File: src/rtl/acc_pkg.sv
// acc_pkg: opcodes, flag bit positions and FSM states shared by the accumulator bank
package acc_pkg;

    localparam logic [3:0] OP_NOP  = 4'd0;
    localparam logic [3:0] OP_LOAD = 4'd1;
    localparam logic [3:0] OP_CLR  = 4'd2;
    localparam logic [3:0] OP_ADD  = 4'd3;
    localparam logic [3:0] OP_SUB  = 4'd4;
    localparam logic [3:0] OP_AND  = 4'd5;
    localparam logic [3:0] OP_OR   = 4'd6;
    localparam logic [3:0] OP_XOR  = 4'd7;
    localparam logic [3:0] OP_SHL  = 4'd8;
    localparam logic [3:0] OP_SHR  = 4'd9;
    localparam logic [3:0] OP_MUL  = 4'd10;

    localparam int F_Z = 0;
    localparam int F_C = 1;
    localparam int F_N = 2;
    localparam int F_V = 3;

    typedef enum logic {S_IDLE, S_MUL} state_t;

endpackage

File: src/rtl/acc_mul_seq.sv
// acc_mul_seq: iterative shift-add multiplier, one multiplier bit per cycle, WIDTH cycles per product
module acc_mul_seq #(
    parameter int WIDTH = 8
) (
    input  logic               CLK,
    input  logic               RESET_N,
    input  logic               start,
    input  logic [WIDTH-1:0]   a,
    input  logic [WIDTH-1:0]   b,
    output logic               busy,
    output logic               done,
    output logic [2*WIDTH-1:0] p
);

    localparam int CW = $clog2(WIDTH + 1);

    logic [2*WIDTH-1:0] mcand;
    logic [2*WIDTH-1:0] prod;
    logic [WIDTH-1:0]   mplier;
    logic [CW-1:0]      cnt;

    assign p    = prod + (mplier[0] ? mcand : '0);
    assign done = busy && (cnt == CW'(WIDTH - 1));

    // latch operands on start, then accumulate one partial product per cycle
    always_ff @(posedge CLK or negedge RESET_N) begin
        if (!RESET_N) begin
            mcand  <= '0;
            prod   <= '0;
            mplier <= '0;
            cnt    <= '0;
            busy   <= 1'b0;
        end else if (start) begin
            mcand  <= {{WIDTH{1'b0}}, a};
            prod   <= '0;
            mplier <= b;
            cnt    <= '0;
            busy   <= 1'b1;
        end else if (busy) begin
            prod   <= p;
            mcand  <= mcand << 1;
            mplier <= mplier >> 1;
            cnt    <= cnt + 1'b1;
            busy   <= !done;
        end
    end

endmodule

File: src/rtl/acc_bank.sv
// acc_bank: NUM_ACC x WIDTH accumulator bank with ALU ops, registered read port and flags; ACC_MUL_EN adds a multi-cycle MUL
module acc_bank
    import acc_pkg::*;
#(
    parameter  int WIDTH   = 8,
    parameter  int NUM_ACC = 4,
    localparam int SELW    = $clog2(NUM_ACC)
) (
    input  logic             CLK,
    input  logic             RESET_N,
    input  logic             OP_VALID,
    output logic             OP_READY,
    input  logic [3:0]       OP,
    input  logic [SELW-1:0]  SEL,
    input  logic [WIDTH-1:0] Bus_in,
    input  logic             OE,
    input  logic [SELW-1:0]  RD_SEL,
    output logic [WIDTH-1:0] Acc_out,
    output logic [3:0]       FLAGS
);

    logic [WIDTH-1:0] acc [NUM_ACC];
    logic [WIDTH-1:0] cur;
    logic [WIDTH-1:0] res;
    logic [WIDTH:0]   sum;
    logic [WIDTH:0]   dif;
    logic             c;
    logic             v;
    logic             we;
    logic [3:0]       nf;
    logic             mul_wr;
    logic [SELW-1:0]  msel;
    logic [WIDTH-1:0] mres;
    logic [3:0]       mflags;

    // single-cycle ALU: result and flags for the op presented on the bus
    always_comb begin
        cur = acc[SEL];
        sum = {1'b0, cur} + {1'b0, Bus_in};
        dif = {1'b0, cur} - {1'b0, Bus_in};
        res = cur;
        c   = 1'b0;
        v   = 1'b0;
        we  = 1'b1;
        case (OP)
            OP_LOAD: res = Bus_in;
            OP_CLR:  res = '0;
            OP_ADD: begin
                res = sum[WIDTH-1:0];
                c   = sum[WIDTH];
                v   = (cur[WIDTH-1] == Bus_in[WIDTH-1]) && (sum[WIDTH-1] != cur[WIDTH-1]);
            end
            OP_SUB: begin
                res = dif[WIDTH-1:0];
                c   = dif[WIDTH];
                v   = (cur[WIDTH-1] != Bus_in[WIDTH-1]) && (dif[WIDTH-1] != cur[WIDTH-1]);
            end
            OP_AND:  res = cur & Bus_in;
            OP_OR:   res = cur | Bus_in;
            OP_XOR:  res = cur ^ Bus_in;
            OP_SHL: begin
                res = {cur[WIDTH-2:0], 1'b0};
                c   = cur[WIDTH-1];
            end
            OP_SHR: begin
                res = {1'b0, cur[WIDTH-1:1]};
                c   = cur[0];
            end
            default: we = 1'b0;
        endcase
        nf       = '0;
        nf[F_Z]  = (res == '0);
        nf[F_C]  = c;
        nf[F_N]  = res[WIDTH-1];
        nf[F_V]  = v;
    end

`ifdef ACC_MUL_EN
    state_t             state;
    state_t             nstate;
    logic               start;
    logic               busy;
    logic               done;
    logic [2*WIDTH-1:0] p;

    acc_mul_seq #(.WIDTH(WIDTH)) u_mul (
        .CLK     (CLK),
        .RESET_N (RESET_N),
        .start   (start),
        .a       (cur),
        .b       (Bus_in),
        .busy    (busy),
        .done    (done),
        .p       (p)
    );

    assign mres          = p[WIDTH-1:0];
    assign mflags[F_Z]   = (p[WIDTH-1:0] == '0);
    assign mflags[F_C]   = |p[2*WIDTH-1:WIDTH];
    assign mflags[F_N]   = p[WIDTH-1];
    assign mflags[F_V]   = 1'b0;

    // FSM state register
    always_ff @(posedge CLK or negedge RESET_N) begin
        if (!RESET_N) state <= S_IDLE;
        else          state <= nstate;
    end

    // remember which accumulator the running multiply writes back to
    always_ff @(posedge CLK or negedge RESET_N) begin
        if (!RESET_N)   msel <= '0;
        else if (start) msel <= SEL;
    end

    // next state, handshake and write-back strobe
    always_comb begin
        nstate   = state;
        OP_READY = 1'b1;
        start    = 1'b0;
        mul_wr   = 1'b0;
        if (state == S_IDLE) begin
            start  = OP_VALID && (OP == OP_MUL);
            nstate = start ? S_MUL : S_IDLE;
        end else begin
            OP_READY = 1'b0;
            mul_wr   = done;
            nstate   = (done || !busy) ? S_IDLE : S_MUL;
        end
    end
`else
    assign OP_READY = 1'b1;
    assign mul_wr   = 1'b0;
    assign msel     = '0;
    assign mres     = '0;
    assign mflags   = '0;
`endif

    // register array and flags: multiply write-back or accepted single-cycle op
    always_ff @(posedge CLK or negedge RESET_N) begin
        if (!RESET_N) begin
            for (int i = 0; i < NUM_ACC; i++) acc[i] <= '0;
            FLAGS <= '0;
        end else if (mul_wr) begin
            acc[msel] <= mres;
            FLAGS     <= mflags;
        end else if (OP_VALID && OP_READY && we) begin
            acc[SEL] <= res;
            FLAGS    <= nf;
        end
    end

    // registered read port sees the pre-edge register contents
    always_ff @(posedge CLK or negedge RESET_N) begin
        if (!RESET_N) Acc_out <= '0;
        else          Acc_out <= OE ? acc[RD_SEL] : '0;
    end

endmodule
File: config.mk
export PLATFORM = ihp-sg13g2
export DESIGN_NAME = acc_bank
export DESIGN_NICKNAME = d
export VERILOG_FILES = /design/src/rtl/acc_pkg.sv /design/src/rtl/acc_mul_seq.sv /design/src/rtl/acc_bank.sv
export SDC_FILE = /design/constraint.sdc
export NUM_CORES = 1
export LEC_CHECK = 0
export BUFFER_PORTS_ARGS = -buffer_cell sg13g2_buf_2
export CAP_MARGIN = 20
export CORE_MARGIN = 20
export CORE_UTILIZATION = 45
export CTS_CLUSTER_DIAMETER = 150
export DETAILED_ROUTE_END_ITERATION = 6
export PLACE_DENSITY = 0.74
export SETUP_SLACK_MARGIN = 0.05
export SLEW_MARGIN = 20
export SYNTH_ARGS = -nofsm -noshare
export SYNTH_HDL_FRONTEND = slang
export SYNTH_HIERARCHICAL = 1
export SYNTH_SLANG_ARGS = --single-unit
File: constraint.sdc
create_clock -name CLK -period 2.77 [get_ports CLK]
set_clock_uncertainty 0.1 [all_clocks]
set_input_delay 0.6925 -clock CLK [delete_from_list [all_inputs] [get_ports CLK]]
set_output_delay 0.6925 -clock CLK [all_outputs]
set_load 0.05 [all_outputs]
; ---- Yosys cells after proc, flatten, opt, wreduce, memory -nomap -nowiden
; Cells that the tools add are included.
[word_totals]
regBits = 44
inputBits = 20
out_inout_bits = 13
elab_cells = 49
[op_classes]
add_sub_neg = 2
order_cmp = 3
eq_ne = 13
n_mux = 14
bitwise = 5
reduce_logical = 6
[ops]
columns = cell, n
row1 = case mux 8 bit (9 select lines), 1
row2 = two-way mux 8 bit, 6
row3 = binary-select mux 8 bit (select 2 bit), 2
row4 = bitwise mux 32 bit, 1
row5 = demux 8 bit (select 2 bit), 1
row6 = "== test 4 x 3 -> 1 bit, second input constant", 4
row7 = adder 8 x 8 -> 9 bit, 1
row8 = OR reduction 9 bit, 1
row9 = subtractor 8 x 8 -> 9 bit, 1
row10 = AND 8 bit, 1
row11 = "== test 4 x 2 -> 1 bit, second input constant", 2
row12 = "== test 4 bit, second input constant", 2
row13 = zero test 8 bit, 1
row14 = bitwise OR 8 bit, 1
row15 = XOR 8 bit, 1
row16 = ">= comparator 3 bit, second input constant", 2
row17 = NOT 2 -> 3 bit, 2
row18 = "== test 4 x 1 -> 1 bit, second input constant", 1
row19 = logical AND 1 bit, 4
row20 = case mux 1 bit (4 select lines), 1
row21 = "less-than comparator 3 x 1 -> 1 bit, second input constant", 1
row22 = != test 1 bit, 3
row23 = case mux 1 bit (2 select lines), 1
row24 = == test 1 bit, 1
row25 = two-way mux 1 bit, 1

; ---- Depth between registers and ports, before layout
; Gate-level depths: netlist (run 1).
[depth]
ltp_word = 8
ltp_mapped = 13
mapped_depth_nobuf = 9

; ---- Worst setup path before layout (run 1)
; No wires, ideal clock.
[synth_path]
kind = input to register
start = input SEL[0]
end = register FLAGS[2]
setup_ns = 0.123
arrival_time_ns = 2.223
t_required_ns = 2.547
path_slack_ns = 0.324
path_stages = 12
path_buffers = 3
cell_sequence = buf_8 -> mux4_1 -> buf_4 -> nor3_1 -> o21ai_1 -> a21o_1 -> a221oi_1 -> nor2_2 -> mux2_1 -> or2_1 -> buf_4 -> mux2_1
[synth_between]
elab_chain_cells = 6
elab_cells_between_ends = 10
cone_classes = 2 x add/sub / 4 x mux / 4 x bitwise
[synth_lines]
columns = element, line
row1 = start: declaration, acc_bank.sv:14  ; input logic [SELW-1:0] SEL,
row2 = NOT 2 -> 3 bit (implied by the code) *, acc_bank.sv:38  ; cur = acc[SEL];
row3 = binary-select mux 8 bit (select 2 bit) *, acc_bank.sv:38
row4 = two-way mux 8 bit (implied by the code) * (2 in series), acc_bank.sv:38
row5 = "subtractor 8 x 8 -> 9 bit, or another cell as far along", acc_bank.sv:40  ; dif = {1'b0, cur} - {1'b0, Bus_in};
row6 = case mux 8 bit (9 select lines) *, acc_bank.sv:45  ; case (OP)
row7 = end signal: assignment, acc_bank.sv:145  ; FLAGS <= mflags;
row8 = end signal: assignment, acc_bank.sv:148  ; FLAGS <= nf;
row9 = end: declaration, acc_bank.sv:19  ; output logic [3:0] FLAGS
; Every way passes the cells marked *; elsewhere a longest branch is shown, timed or not. The select of a mux whose other input is x is not followed.
; A chain may end at the register's enable or synchronous reset.

; ---- Final worst setup path (run 1)
[layout_path]
start = input SEL[0]
end = register FLAGS[3]
[layout_between]
elab_chain_cells = 8
elab_cells_between_ends = 13
cone_classes = 2 x add/sub / 4 x eq/ne / 4 x mux / 1 x bitwise / 2 x reduce/logical
[layout_lines]
columns = element, line
row1 = NOT 2 -> 3 bit (implied by the code) *, acc_bank.sv:38
row2 = binary-select mux 8 bit (select 2 bit) *, acc_bank.sv:38
row3 = two-way mux 8 bit (implied by the code) * (2 in series), acc_bank.sv:38
row4 = subtractor 8 x 8 -> 9 bit / adder 8 x 8 -> 9 bit (equally long branches), "acc_bank.sv:40, acc_bank.sv:39"
row5 = "!= test 1 bit, on equally long branches", "acc_bank.sv:56, acc_bank.sv:51"
row6 = "logical AND 1 bit, on equally long branches", "acc_bank.sv:56, acc_bank.sv:51"
row7 = case mux 1 bit (2 select lines) *, acc_bank.sv:45
; Marks and branches as above.

==> results.txt, run 1 <==
----------------------------------------------------
[Routing]
  Detailed Routing Iterations Pass 1 ... 4
  Routed wire per std cell ... 26.5 µm
  Starting DRT DRC Count ... 205
  Vias/cell ... 6.79
  DRC violations left ... 0
  Overall via count from detail_route ... 3318
  Total wirelength of the detailed-routed design ... 12.9 mm
  DRT antenna net count ... 0

[Power]
  Leak pwr ... 0.480 µW
  Total internal power ... 1820 µW
  Switching share of power ... 0.322
  Part of the power in the clock network ... 0.097
  Ratio of total power to cell area ... between 300 and 400 mW/mm²
  Combinational share of power ... 0.417
  Share of power burned in registers ... 0.486
  Switching component of the power ... 863 µW
  Peak supply drop ... 5.84 mV

[Layout]
  Commonest cells after routing, fill and taps aside ... sg13g2_buf_1, sg13g2_nand2_1, sg13g2_dfrbpq_1, sg13g2_o21ai_1, sg13g2_buf_2
  Count of inserted antenna diode cells ... 0
  Most common library cell in the layout ignoring fill and taps ... sg13g2_buf_1
  Fraction of final layout cells sized beyond drive strength 1 ... 0.100
  Number of nets in the final layout ... 507
  Finished layout cell area ... 0.00696 mm²
  Finished Layout Cells ... slightly below 500
  Post-layout util ... 0.493
  Syn-to-layout area delta ... 6.26%

[Clock tree]
  Number of levels in the clock H-tree ... 3
  Post-CTS setup buffer count ... 0
  CTS tree ... built
  Root cell of the clock tree ... sg13g2_buf_4
  CTS Buf Count ... 9
  Latest clock arrival within the worst-skew pair ... about 230 ps
  Number of buffers on the longest clock path ... 2
  Number of hold-repair buffers added at the cts stage ... 0
  Post-cts repair resize count ... 0
  Clock transition at path regs ... 40 ps
  Clock sink count ... 44

[GRT]
  Maximum number of pins on one net before global-route repair ... 9
  First-pass GRT wire length ... around 21 mm
  Overall fraction of global-route tracks in use ... 0.0696
  Antenna violations before repair ... 0
  Number of global-route vias before repair ... 3343
  Overflow left after global routing ... 0

[Floorplanning]
  Die H ... 161 µm
  Floorplan core area ... 0.0141 mm²
  Initial Utilization ... 0.464
  Area enclosed by the die boundary ... 0.0258 mm²
  Row count ... 31
  Horizontal die dimension ... 161 µm
  Io pins ... 33
  Number of well taps ... 0

[Critical path]
  Maximum cell stage delay along the critical path ... 310 ps
  Cell chain of the critical path ... buf_2 -> mux4_1 -> buf_2 -> o21ai_1 -> o21ai_1 -> a21o_1 -> a221oi_1 -> nor2_2 -> buf_1 -> a221oi_1 -> nand3b_1 -> nand3_1
  Buffers plus inverters on the worst setup path ... 3
  Critical path capture point type ... flip-flop
  Depth of the worst register-to-register path ... 11
  Stages on the worst setup path ... 12
  Setup crit start kind ... input port
  Largest driver fanout on the critical path ... 7
  Critical Path Slowest Stage Cell ... sg13g2_a221oi_1
  CP Launch Point ... SEL[0]
  Cell family contributing the most delay on the critical path ... compound AO/OA/AOI/OAI gates
  CP Data Arrival Time ... 2450 ps
  Beginning of the worst register-to-register path ... acc[1]
  Worst path required time ... 2780 ps
  Kind of critical path ... in -> reg

[Yosys]
  Multiplexer area fraction after synthesis ... 0.187
  Top FF cell, synth ... sg13g2_dfrbpq_1
  Synth Cell Area ... 0.00655 mm²
  Count of warnings emitted by yosys ... 3
  Flops & latches, synth ... 44
  Synthesized-area fraction occupied by xor and xnor cells ... 0.0266
  Area fraction in compound gates after synthesis ... 0.151
  Sequential fraction of the synthesis area ... 0.329
  Simple-gate area share of the yosys netlist ... 0.226
  Dominant combinational cell family by area after synthesis ... simple AND/OR/NAND/NOR gates
  Net count of the mapped netlist ... 456
  Unique cell type count in the Yosys netlist ... 35
  Cell count after synthesis ... ~440
  Post-Syn Area per Cell ... 15.0 µm²

[Timing]
  Sum Neg Setup Slack ... 0 ps
  Final cycle utilization of the critical path ... 0.879
  Pins over their slew limit ... 0
  Setup Viol. Count Final ... 0
  Number of max-fanout violations in the final report ... 0
  Final worst path period need ... 2440 ps
  Worst max-slew margin expressed relative to the limit ... 0.868
  Worst slew pin tran ... between 300 and 400 ps
  RSZ-0062 raised after global routing ... false
  Final hold viol count ... 0
  Highest attainable clock frequency ... 0.410 GHz

[Min path]
  Worst hold path cell count ... 2
  Hold Path Origin ... FLAGS[0]
  Hold Crit Class ... reg -> reg

[Placement]
  RD Place Congestion ... 0.497
  Number of buffers added on ports ... 31
  Standard cell area after detailed placement ... 0.00681 mm²
  Detail Placement HPWL ... 10.6 mm
  Total instance count after detailed placement ... between 400 and 500

[Flow run]
  Max cap viols ... 0

[Status]
  Status ... complete, no violations

----------------------------------------------------
-- Yosys cell counts, types with 2 or more instances --
library cell / n / area, µm²
sg13g2_a21oi_1: 26 / 236
sg13g2_or4_1: 2 / 29.0
sg13g2_inv_1: 16 / 87.1
sg13g2_nor2_1: 26 / 189
sg13g2_nand4_1: 7 / 76.2
sg13g2_or2_1: 8 / 72.6
sg13g2_a21o_1: 6 / 76.2
sg13g2_mux2_1: 34 / 617
sg13g2_nand3_1: 12 / 109
sg13g2_nor4_1: 5 / 54.4
sg13g2_nand3b_1: 3 / 38.1
sg13g2_o21ai_1: 41 / 372
sg13g2_mux4_1: 16 / 610
sg13g2_xor2_1: 3 / 43.5
sg13g2_and3_1: 2 / 25.4
sg13g2_a22oi_1: 11 / 119
sg13g2_nor2b_1: 5 / 45.4
sg13g2_and2_1: 25 / 227
sg13g2_buf_1: 36 / 261
sg13g2_dfrbpq_1: 44 / 2160
sg13g2_a221oi_1: 12 / 174
sg13g2_xnor2_1: 9 / 131
sg13g2_buf_4: 6 / 87.1
sg13g2_nor3_1: 17 / 154
sg13g2_nand2_1: 46 / 334
sg13g2_nand2b_1: 9 / 81.6
-- power groups by stage --
stage                     combinational, µW  clock, µW  sequential, µW
after floorplan                         808          0            1350
after global placement                 1090          0            1300
after detailed placement               1110          0            1310
after CTS                              1110        269            1300
after global routing                   1220        295            1320
final                                  1120        261            1300
-- routing by layer --
| metal | GRT usage | vias to the layer above | wire length, µm |
|---|---|---|---|
| Metal5 | 0 | - | 0 |
| Metal3 | 0.104 | 103 | 5510 |
| Metal2 | 0.184 | 1518 | 6890 |
| Metal4 | 0.000703 | 0 | 544 |
| Metal1 | - | 1697 | - |
-- registers in the layout (all words and copies together), names as in the netlist --
| name | flops |
|---|---|
| acc | 32 |
| Acc_out | 8 |
| FLAGS | 4 |
-- through the flow --
stage               power, µW  hold WS (ps)  setup slack, ps
finish                   2690           188              334
detailed placement       2420           179             92.0
global placement         2390           184              114
CTS                      2690           192              348
floorplan                2160           172              324
global route             2840           215              201
-- path summary, 6_finish.rpt --
path,endpoint,slack (ps)
setup / recovery,FLAGS[3],330
hold / removal,FLAGS[0],190
setup reg to reg,FLAGS[3],750
hold reg to reg,FLAGS[0],190
max in group asynchronous,FLAGS[0],1510
min in group asynchronous,acc[22],600
-- cells by family after synthesis --
kind of cell,after synthesis
flops,44
compound gates,97
xor+xnor,12
buf+inv,61
other cells,1
mux,50
simple gates,171
-- cell type report --
class / count / area (µm²)
Fill cell: 828 / 7150
Multi-Input combinational cell: 330 / 3880
Sequential cell: 44 / 2160
Timing Repair Buffer: 85 / 684
Clock buffer: 9 / 131
Inverter: 16 / 87.1
Clock inverter: 4 / 21.8
Tie cell: 1 / 7.26
-- worst min-delay path, stage by stage, from the launching register on --
cell,delay [ps]
sg13g2_dfrbpq_1,180
sg13g2_nand2_1,40
sg13g2_o21ai_1,40
(Power assumes the default switching activity.)
==> run 2: changes to the inputs <==
--- a/config.mk
+++ b/config.mk
@@ -8,10 +8,10 @@
 export BUFFER_PORTS_ARGS = -buffer_cell sg13g2_buf_2
 export CAP_MARGIN = 20
 export CORE_MARGIN = 20
-export CORE_UTILIZATION = 45
+export CORE_UTILIZATION = 60
 export CTS_CLUSTER_DIAMETER = 150
 export DETAILED_ROUTE_END_ITERATION = 6
-export PLACE_DENSITY = 0.74
+export PLACE_DENSITY = 0.92
 export SETUP_SLACK_MARGIN = 0.05
 export SLEW_MARGIN = 20
 export SYNTH_ARGS = -nofsm -noshare
==> constraint.sdc (replaced) <==
create_clock -name CLK -period 2.3 [get_ports CLK]
set_clock_uncertainty 0.1 [all_clocks]
set_input_delay 0.575 -clock CLK [delete_from_list [all_inputs] [get_ports CLK]]
set_output_delay 0.575 -clock CLK [all_outputs]
set_load 0.05 [all_outputs]
==> results.txt, run 2 (synthesis results as in run 1) <==
----------------------------------------------------
[Timing]
  Final hold viol count ... 0
  Worst slew pin tran ... 288 ps
  Final WS setup ... -4.42 ps
  Highest attainable clock frequency ... 0.434 GHz
  Worst max-slew margin expressed relative to the limit ... 0.885
  Pins over their slew limit ... 0
  RSZ-0062 raised after global routing ... true
  Final cycle utilization of the critical path ... 1.00
  Number of max-fanout violations in the final report ... 0
  Sum Neg Setup Slack ... -4.42 ps
  Final worst path period need ... 2300 ps
  Setup Viol. Count Final ... 1

[Floorplanning]
  Io pins ... 33
  Die H ... 145 µm
  Horizontal die dimension ... 145 µm
  Row count ... 26
  Number of well taps ... 0
  Area enclosed by the die boundary ... 0.0209 mm²
  Floorplan core area ... 0.0102 mm²
  Initial Utilization ... 0.640

[Layout]
  Fraction of final layout cells sized beyond drive strength 1 ... 0.119
  Number of nets in the final layout ... between 500 and 600
  Largest registers ... acc x32, Acc_out x8, FLAGS x4
  Count of inserted antenna diode cells ... 0
  Fill count ... around 420
  Syn-to-layout area delta ... 17.0%
  Max reg flops ... 32
  Commonest cells after routing, fill and taps aside ... sg13g2_buf_1, sg13g2_nand2_1, sg13g2_dfrbpq_1, sg13g2_buf_2, sg13g2_o21ai_1
  Biggest register ... acc
  Most common library cell in the layout ignoring fill and taps ... sg13g2_buf_1
  Post-layout util ... 0.749

[Routing]
  DRC violations left ... 0
  DRT antenna net count ... 0
  Starting DRT DRC Count ... 544
  Total wirelength of the detailed-routed design ... 16.7 mm
  Routed wire per std cell ... 29.7 µm
  Overall via count from detail_route ... 4201
  Vias/cell ... 7.49
  Detailed Routing Iterations Pass 1 ... 5

[Power]
  Switching share of power ... 0.348
  Combinational share of power ... 0.471
  Leak pwr ... 0.216 µW
  Total internal power ... between 2000 and 2500 µW
  Share of power burned in registers ... 0.440
  Power after layout ... 3650 µW
  Switching component of the power ... 1270 µW
  Part of the power in the clock network ... 0.090
  Peak supply drop ... approximately 4.7 mV
  Ratio of total power to cell area ... 476 mW/mm²

[Critical path]
  Largest driver fanout on the critical path ... 5
  Worst path required time ... 2290 ps
  Critical Path Slowest Stage Cell ... sg13g2_mux4_1
  Beginning of the worst register-to-register path ... acc[0]
  CP Data Arrival Time ... 2290 ps
  CP Launch Point ... SEL[0]
  Kind of critical path ... in -> reg
  Critical path capture point type ... flip-flop
  Most frequent cell on the critical path ... sg13g2_o21ai_1
  Setup crit start kind ... input port
  Slack of the worst reg-to-reg path ... 220 ps
  Cell family contributing the most delay on the critical path ... compound AO/OA/AOI/OAI gates
  Maximum cell stage delay along the critical path ... 280 ps
  Buffers plus inverters on the worst setup path ... 2
  Cell chain of the critical path ... buf_16 -> mux4_1 -> buf_1 -> nor3_2 -> o21ai_1 -> a21o_1 -> a21oi_1 -> mux2_1 -> a221oi_1 -> nand4_1 -> o21ai_1

[Status]
  Status ... complete, but fails checks
  Failing checks ... negative setup slack

[Min path]
  Hold Path Origin ... FLAGS[1]
  Hold Crit Class ... reg -> reg

[Clock tree]
  Clock sink count ... 44
  Root cell of the clock tree ... sg13g2_buf_4
  Number of buffers on the longest clock path ... 2
  CTS Buf Count ... 9
  CTS tree ... built
  Clock transition at path regs ... about 40 ps
  Latest clock arrival within the worst-skew pair ... between 200 and 250 ps
  Number of levels in the clock H-tree ... 3

[GRT]
  First-pass GRT wire length ... 23.6 mm
  Grt Metal3 use ... 0.132
  GR Layer Usage Metal2 ... 0.263
  Overall fraction of global-route tracks in use ... 0.0967
  Layer with the highest usage after global routing ... Metal2
  Number of global-route vias before repair ... 3574
  Maximum number of pins on one net before global-route repair ... 9
  Metal4 usage in global routing ... 0.00986
  Antenna violations before repair ... 0
  Overflow left after global routing ... 0

[Placement]
  RD Place Congestion ... 0.493
  Number of buffers added on ports ... 31
  Detail Placement HPWL ... 11.8 mm

[Flow run]
  Max cap viols ... 0

----------------------------------------------------
[run 2: cell type report]
class	instances	area, µm²	area share
clock buffer	9	131	0.0170
tie	1	7.26	0.000947
timing repair buffer	157	1360	0.177
inverter	16	87.1	0.0114
multi-input combinational	330	3910	0.510
clock inverter	4	21.8	0.00284
sequential	44	2160	0.281
[run 2: power by group through the flow]
stage / Sequential (µW) / Combinational (µW) / Clock (µW)
3_3_place_gp: 1570 / 1450 / 0
6_report: 1600 / 1720 / 327
2_1_floorplan: 1630 / 1000 / 0
4_1_cts: 1580 / 1560 / 323
5_1_grt: 1620 / 1820 / 348
3_5_place_dp: 1600 / 1520 / 0
[run 2: final timing paths]
check	to	cells after the start
setup / recovery	FLAGS[0]	11
hold / removal	FLAGS[1]	2
setup reg to reg	FLAGS[0]	10
hold reg to reg	FLAGS[1]	2
max in group asynchronous	FLAGS[0]	3
min in group asynchronous	acc[1]	1
[run 2: timing repair]
item / in CTS / in global routing
pin swaps: 7 / 17
hold endpoints to repair: 0 / 0
setup buffers: 5 / 9
endpoints found under the setup margin: 14 / 20
gates resized for setup: 3 / 13
hold buffers: 0 / 0
[run 2: worst reg2reg max path, stage by stage (launching register included)]
cell             delay [ps]
sg13g2_dfrbpq_1         200
sg13g2_mux4_1           270
sg13g2_buf_1            110
sg13g2_nor3_2           110
sg13g2_o21ai_1          110
sg13g2_a21o_1           150
sg13g2_a21oi_1          160
sg13g2_mux2_1           200
sg13g2_a221oi_1         230
sg13g2_nand4_1          190
sg13g2_o21ai_1          130
[run 2: metrics by stage]
step | instance area (µm²) | hold slack [ps] | instances | setup slack, ps
after floorplan | 6610 | 172 | 436 | -4.78
after global placement | 7290 | 182 | 534 | -152
after detailed placement | 7290 | 196 | 534 | -272
after CTS | 7500 | 209 | 552 | 44.8
after global routing | 7670 | 235 | 561 | -58.7
final | 7670 | 208 | 561 | -4.42
[run 2: layer usage]
metal | share of wire | routed length (µm)
Metal2 | 0.47 | 7840
Metal3 | 0.38 | 6400
Metal4 | 0.14 | 2330
Metal5 | 0.0065 | 109
==> run 3: changes to the inputs <==
--- a/config.mk
+++ b/config.mk
@@ -8,10 +8,10 @@
 export BUFFER_PORTS_ARGS = -buffer_cell sg13g2_buf_2
 export CAP_MARGIN = 20
 export CORE_MARGIN = 20
-export CORE_UTILIZATION = 60
+export CORE_UTILIZATION = 55
 export CTS_CLUSTER_DIAMETER = 150
 export DETAILED_ROUTE_END_ITERATION = 6
-export PLACE_DENSITY = 0.92
+export PLACE_DENSITY = 0.89
 export SETUP_SLACK_MARGIN = 0.05
 export SLEW_MARGIN = 20
 export SYNTH_ARGS = -nofsm -noshare
==> constraint.sdc (replaced) <==
create_clock -name CLK -period 2.05 [get_ports CLK]
set_clock_uncertainty 0.1 [all_clocks]
set_input_delay 0.5125 -clock CLK [delete_from_list [all_inputs] [get_ports CLK]]
set_output_delay 0.5125 -clock CLK [all_outputs]
set_load 0.05 [all_outputs]
==> results.txt, run 3 (synthesis results as in run 1) <==
----------------------------------------------------
[Timing]
  Final cycle utilization of the critical path ... 1.11
  RSZ-0062 raised after global routing ... true
  Final worst path period need ... 2270 ps
  Pins over their slew limit ... 0
  Final hold viol count ... 0
  Worst slew pin tran ... 283 ps
  Setup Viol. Count Final ... 24
  Highest attainable clock frequency ... 0.440 GHz
  Final WS setup ... -224 ps
  Minimum hold slack ... 225 ps
  Worst max-slew margin expressed relative to the limit ... 0.887
  Number of max-fanout violations in the final report ... 0

[Routing]
  Metal2 routed wirelength after detailed routing ... about 8.7 mm
  Detailed Routing Iterations Pass 1 ... 5
  Total wirelength of the detailed-routed design ... 19.3 mm
  Vias/cell ... 7.36
  DRT antenna net count ... 0
  DRC violations left ... 0
  Routed length on Metal4 ... between 3 and 4 mm
  Metal3 routed wirelength ... 7.28 mm
  Starting DRT DRC Count ... 431
  Routed wire per std cell ... 31.9 µm
  Overall via count from detail_route ... 4455

[Placement]
  Detail Placement HPWL ... 13.3 mm
  Setup slack after placement ... -438 ps
  Number of buffers added on ports ... 31
  Total instance count after detailed placement ... about 560
  RD Place Congestion ... ~0.5

[Layout]
  Count of inserted antenna diode cells ... 0
  Biggest register ... acc
  Commonest cells after routing, fill and taps aside ... sg13g2_buf_1, sg13g2_buf_2, sg13g2_dfrbpq_1, sg13g2_nand2_1, sg13g2_o21ai_1
  Most common library cell in the layout ignoring fill and taps ... sg13g2_buf_1
  Finished Layout Cells ... 605
  Fraction of final layout cells sized beyond drive strength 1 ... 0.159
  Max reg flops ... 32
  Syn-to-layout area delta ... 23.3%
  Largest registers ... acc x32, Acc_out x8, FLAGS x4
  Number of nets in the final layout ... slightly above 600

[Critical path]
  Critical path capture point type ... flip-flop
  CP Data Arrival Time ... between 2000 and 2500 ps
  Kind of critical path ... in -> reg
  Cell family contributing the most delay on the critical path ... compound AO/OA/AOI/OAI gates
  Cell chain of the critical path ... buf_16 -> mux4_1 -> buf_2 -> buf_1 -> buf_2 -> a22oi_1 -> o21ai_1 -> a221oi_1 -> buf_1 -> and2_1 -> a22oi_1 -> o21ai_1 -> or2_2 -> mux2_1
  Setup crit start kind ... input port
  Maximum cell stage delay along the critical path ... 250 ps
  Critical Path Slowest Stage Cell ... sg13g2_a221oi_1
  Beginning of the worst register-to-register path ... acc[25]
  Reg-to-Reg End ... FLAGS[0]
  Slack of the worst reg-to-reg path ... -110 ps
  Buffers plus inverters on the worst setup path ... 5
  Depth of the worst register-to-register path ... 13
  Largest driver fanout on the critical path ... 5
  Worst path required time ... 2050 ps

[Clock tree]
  Clock transition at path regs ... 40 ps
  Root cell of the clock tree ... sg13g2_buf_4
  Latest clock arrival within the worst-skew pair ... 230 ps
  Clock sink count ... 44
  Number of levels in the clock H-tree ... 3
  CTS tree ... built
  CTS Buf Count ... 9
  Number of buffers on the longest clock path ... 2

[GRT]
  Overflow left after global routing ... 0
  Overall fraction of global-route tracks in use ... 0.117
  Number of global-route vias before repair ... 4168
  First-pass GRT wire length ... 29.1 mm
  Antenna violations before repair ... 0
  Maximum number of pins on one net before global-route repair ... 9

[Floorplanning]
  Number of well taps ... 0
  Row count ... 28
  Io pins ... 33
  Initial Utilization ... 0.568
  Area enclosed by the die boundary ... 0.0222 mm²
  Die H ... 149 µm
  Floorplan core area ... 0.0115 mm²
  Horizontal die dimension ... 149 µm

[Power]
  Switching component of the power ... approximately 1600 µW
  Power after layout ... 4320 µW
  Share of power burned in registers ... 0.425
  Total internal power ... 2760 µW
  Peak supply drop ... 6.13 mV
  Ratio of total power to cell area ... 535 mW/mm²
  Part of the power in the clock network ... 0.086
  Switching share of power ... 0.361
  Leak pwr ... 0.273 µW
  Combinational share of power ... 0.489

[Min path]
  Worst hold path cell count ... 2
  Endpoint of the worst hold path ... FLAGS[3]
  Hold Path Origin ... FLAGS[3]
  Hold Crit Class ... reg -> reg

[Flow run]
  Max cap viols ... 0

[Status]
  Failing checks ... negative setup slack
  Status ... complete, but fails checks

----------------------------------------------------
==> run 3: changes by cell type in the layout (fill, tap and decap cells not counted), sizes merged <==
cell	change
buf	+44
==> run 3: timing repair <==
action / CTS / global route
pin swaps: 31 / 18
resized for setup: 23 / 11
setup endpoints to repair: 25 / 28
hold buffers: 0 / 0
gates cloned: 0 / 0
setup buffers: 22 / 9
==> run 3: per-stage QoR <==
stage,util,setup TNS (ps),instance area (µm²)
2_1_floorplan,-,-2600,6610
3_3_place_gp,0.652,-6160,7510
3_5_place_dp,0.652,-9280,7510
4_1_cts,0.692,-346,7980
5_1_grt,0.700,-5330,8080
6_report,0.700,-4140,8080
==> run 3: worst max path at each step <==
stage               startpoint  depth (start not counted)  slack [ps]       end
detailed placement      SEL[0]                         12        -440  FLAGS[0]
floorplan               SEL[0]                         12        -190  FLAGS[2]
CTS                     SEL[0]                         14         -60   acc[22]
finish                  SEL[0]                         14        -220   acc[23]
global placement        SEL[0]                         12        -330  FLAGS[0]
global route            SEL[0]                         13        -290  FLAGS[0]
==> run 3: power by group through the flow <==
stage	Clock [µW]	Combinational (µW)	Sequential, µW
finish	372	2110	1830
floorplan	0	1130	1830
global route	400	2210	1850
CTS	362	1930	1800
global placement	0	1660	1770
detailed placement	0	1750	1810
==> run 3: routing by layer <==
metal / GRT usage / up-vias / part of all wire
Metal1: - / 1933 / -
Metal2: 0.298 / 2022 / 0.45
Metal3: 0.156 / 487 / 0.38
Metal4: 0.0354 / 13 / 0.17
Metal5: 0 / - / 0.0025
==> run 3: tightest hold or removal path, cell delays in order, from the launching register on <==
cell,delay [ps]
sg13g2_dfrbpq_1,180
sg13g2_nand2_1,40
sg13g2_nand3_1,70
==> run 3: cell type report <==
cell class / count / area [µm²]
multi-input combinational: 330 / 3960
fill: 528 / 3450
sequential: 44 / 2160
timing repair buffer: 201 / 1720
clock buffer: 9 / 131
inverter: 16 / 87.1
clock inverter: 4 / 21.8
tie: 1 / 7.26
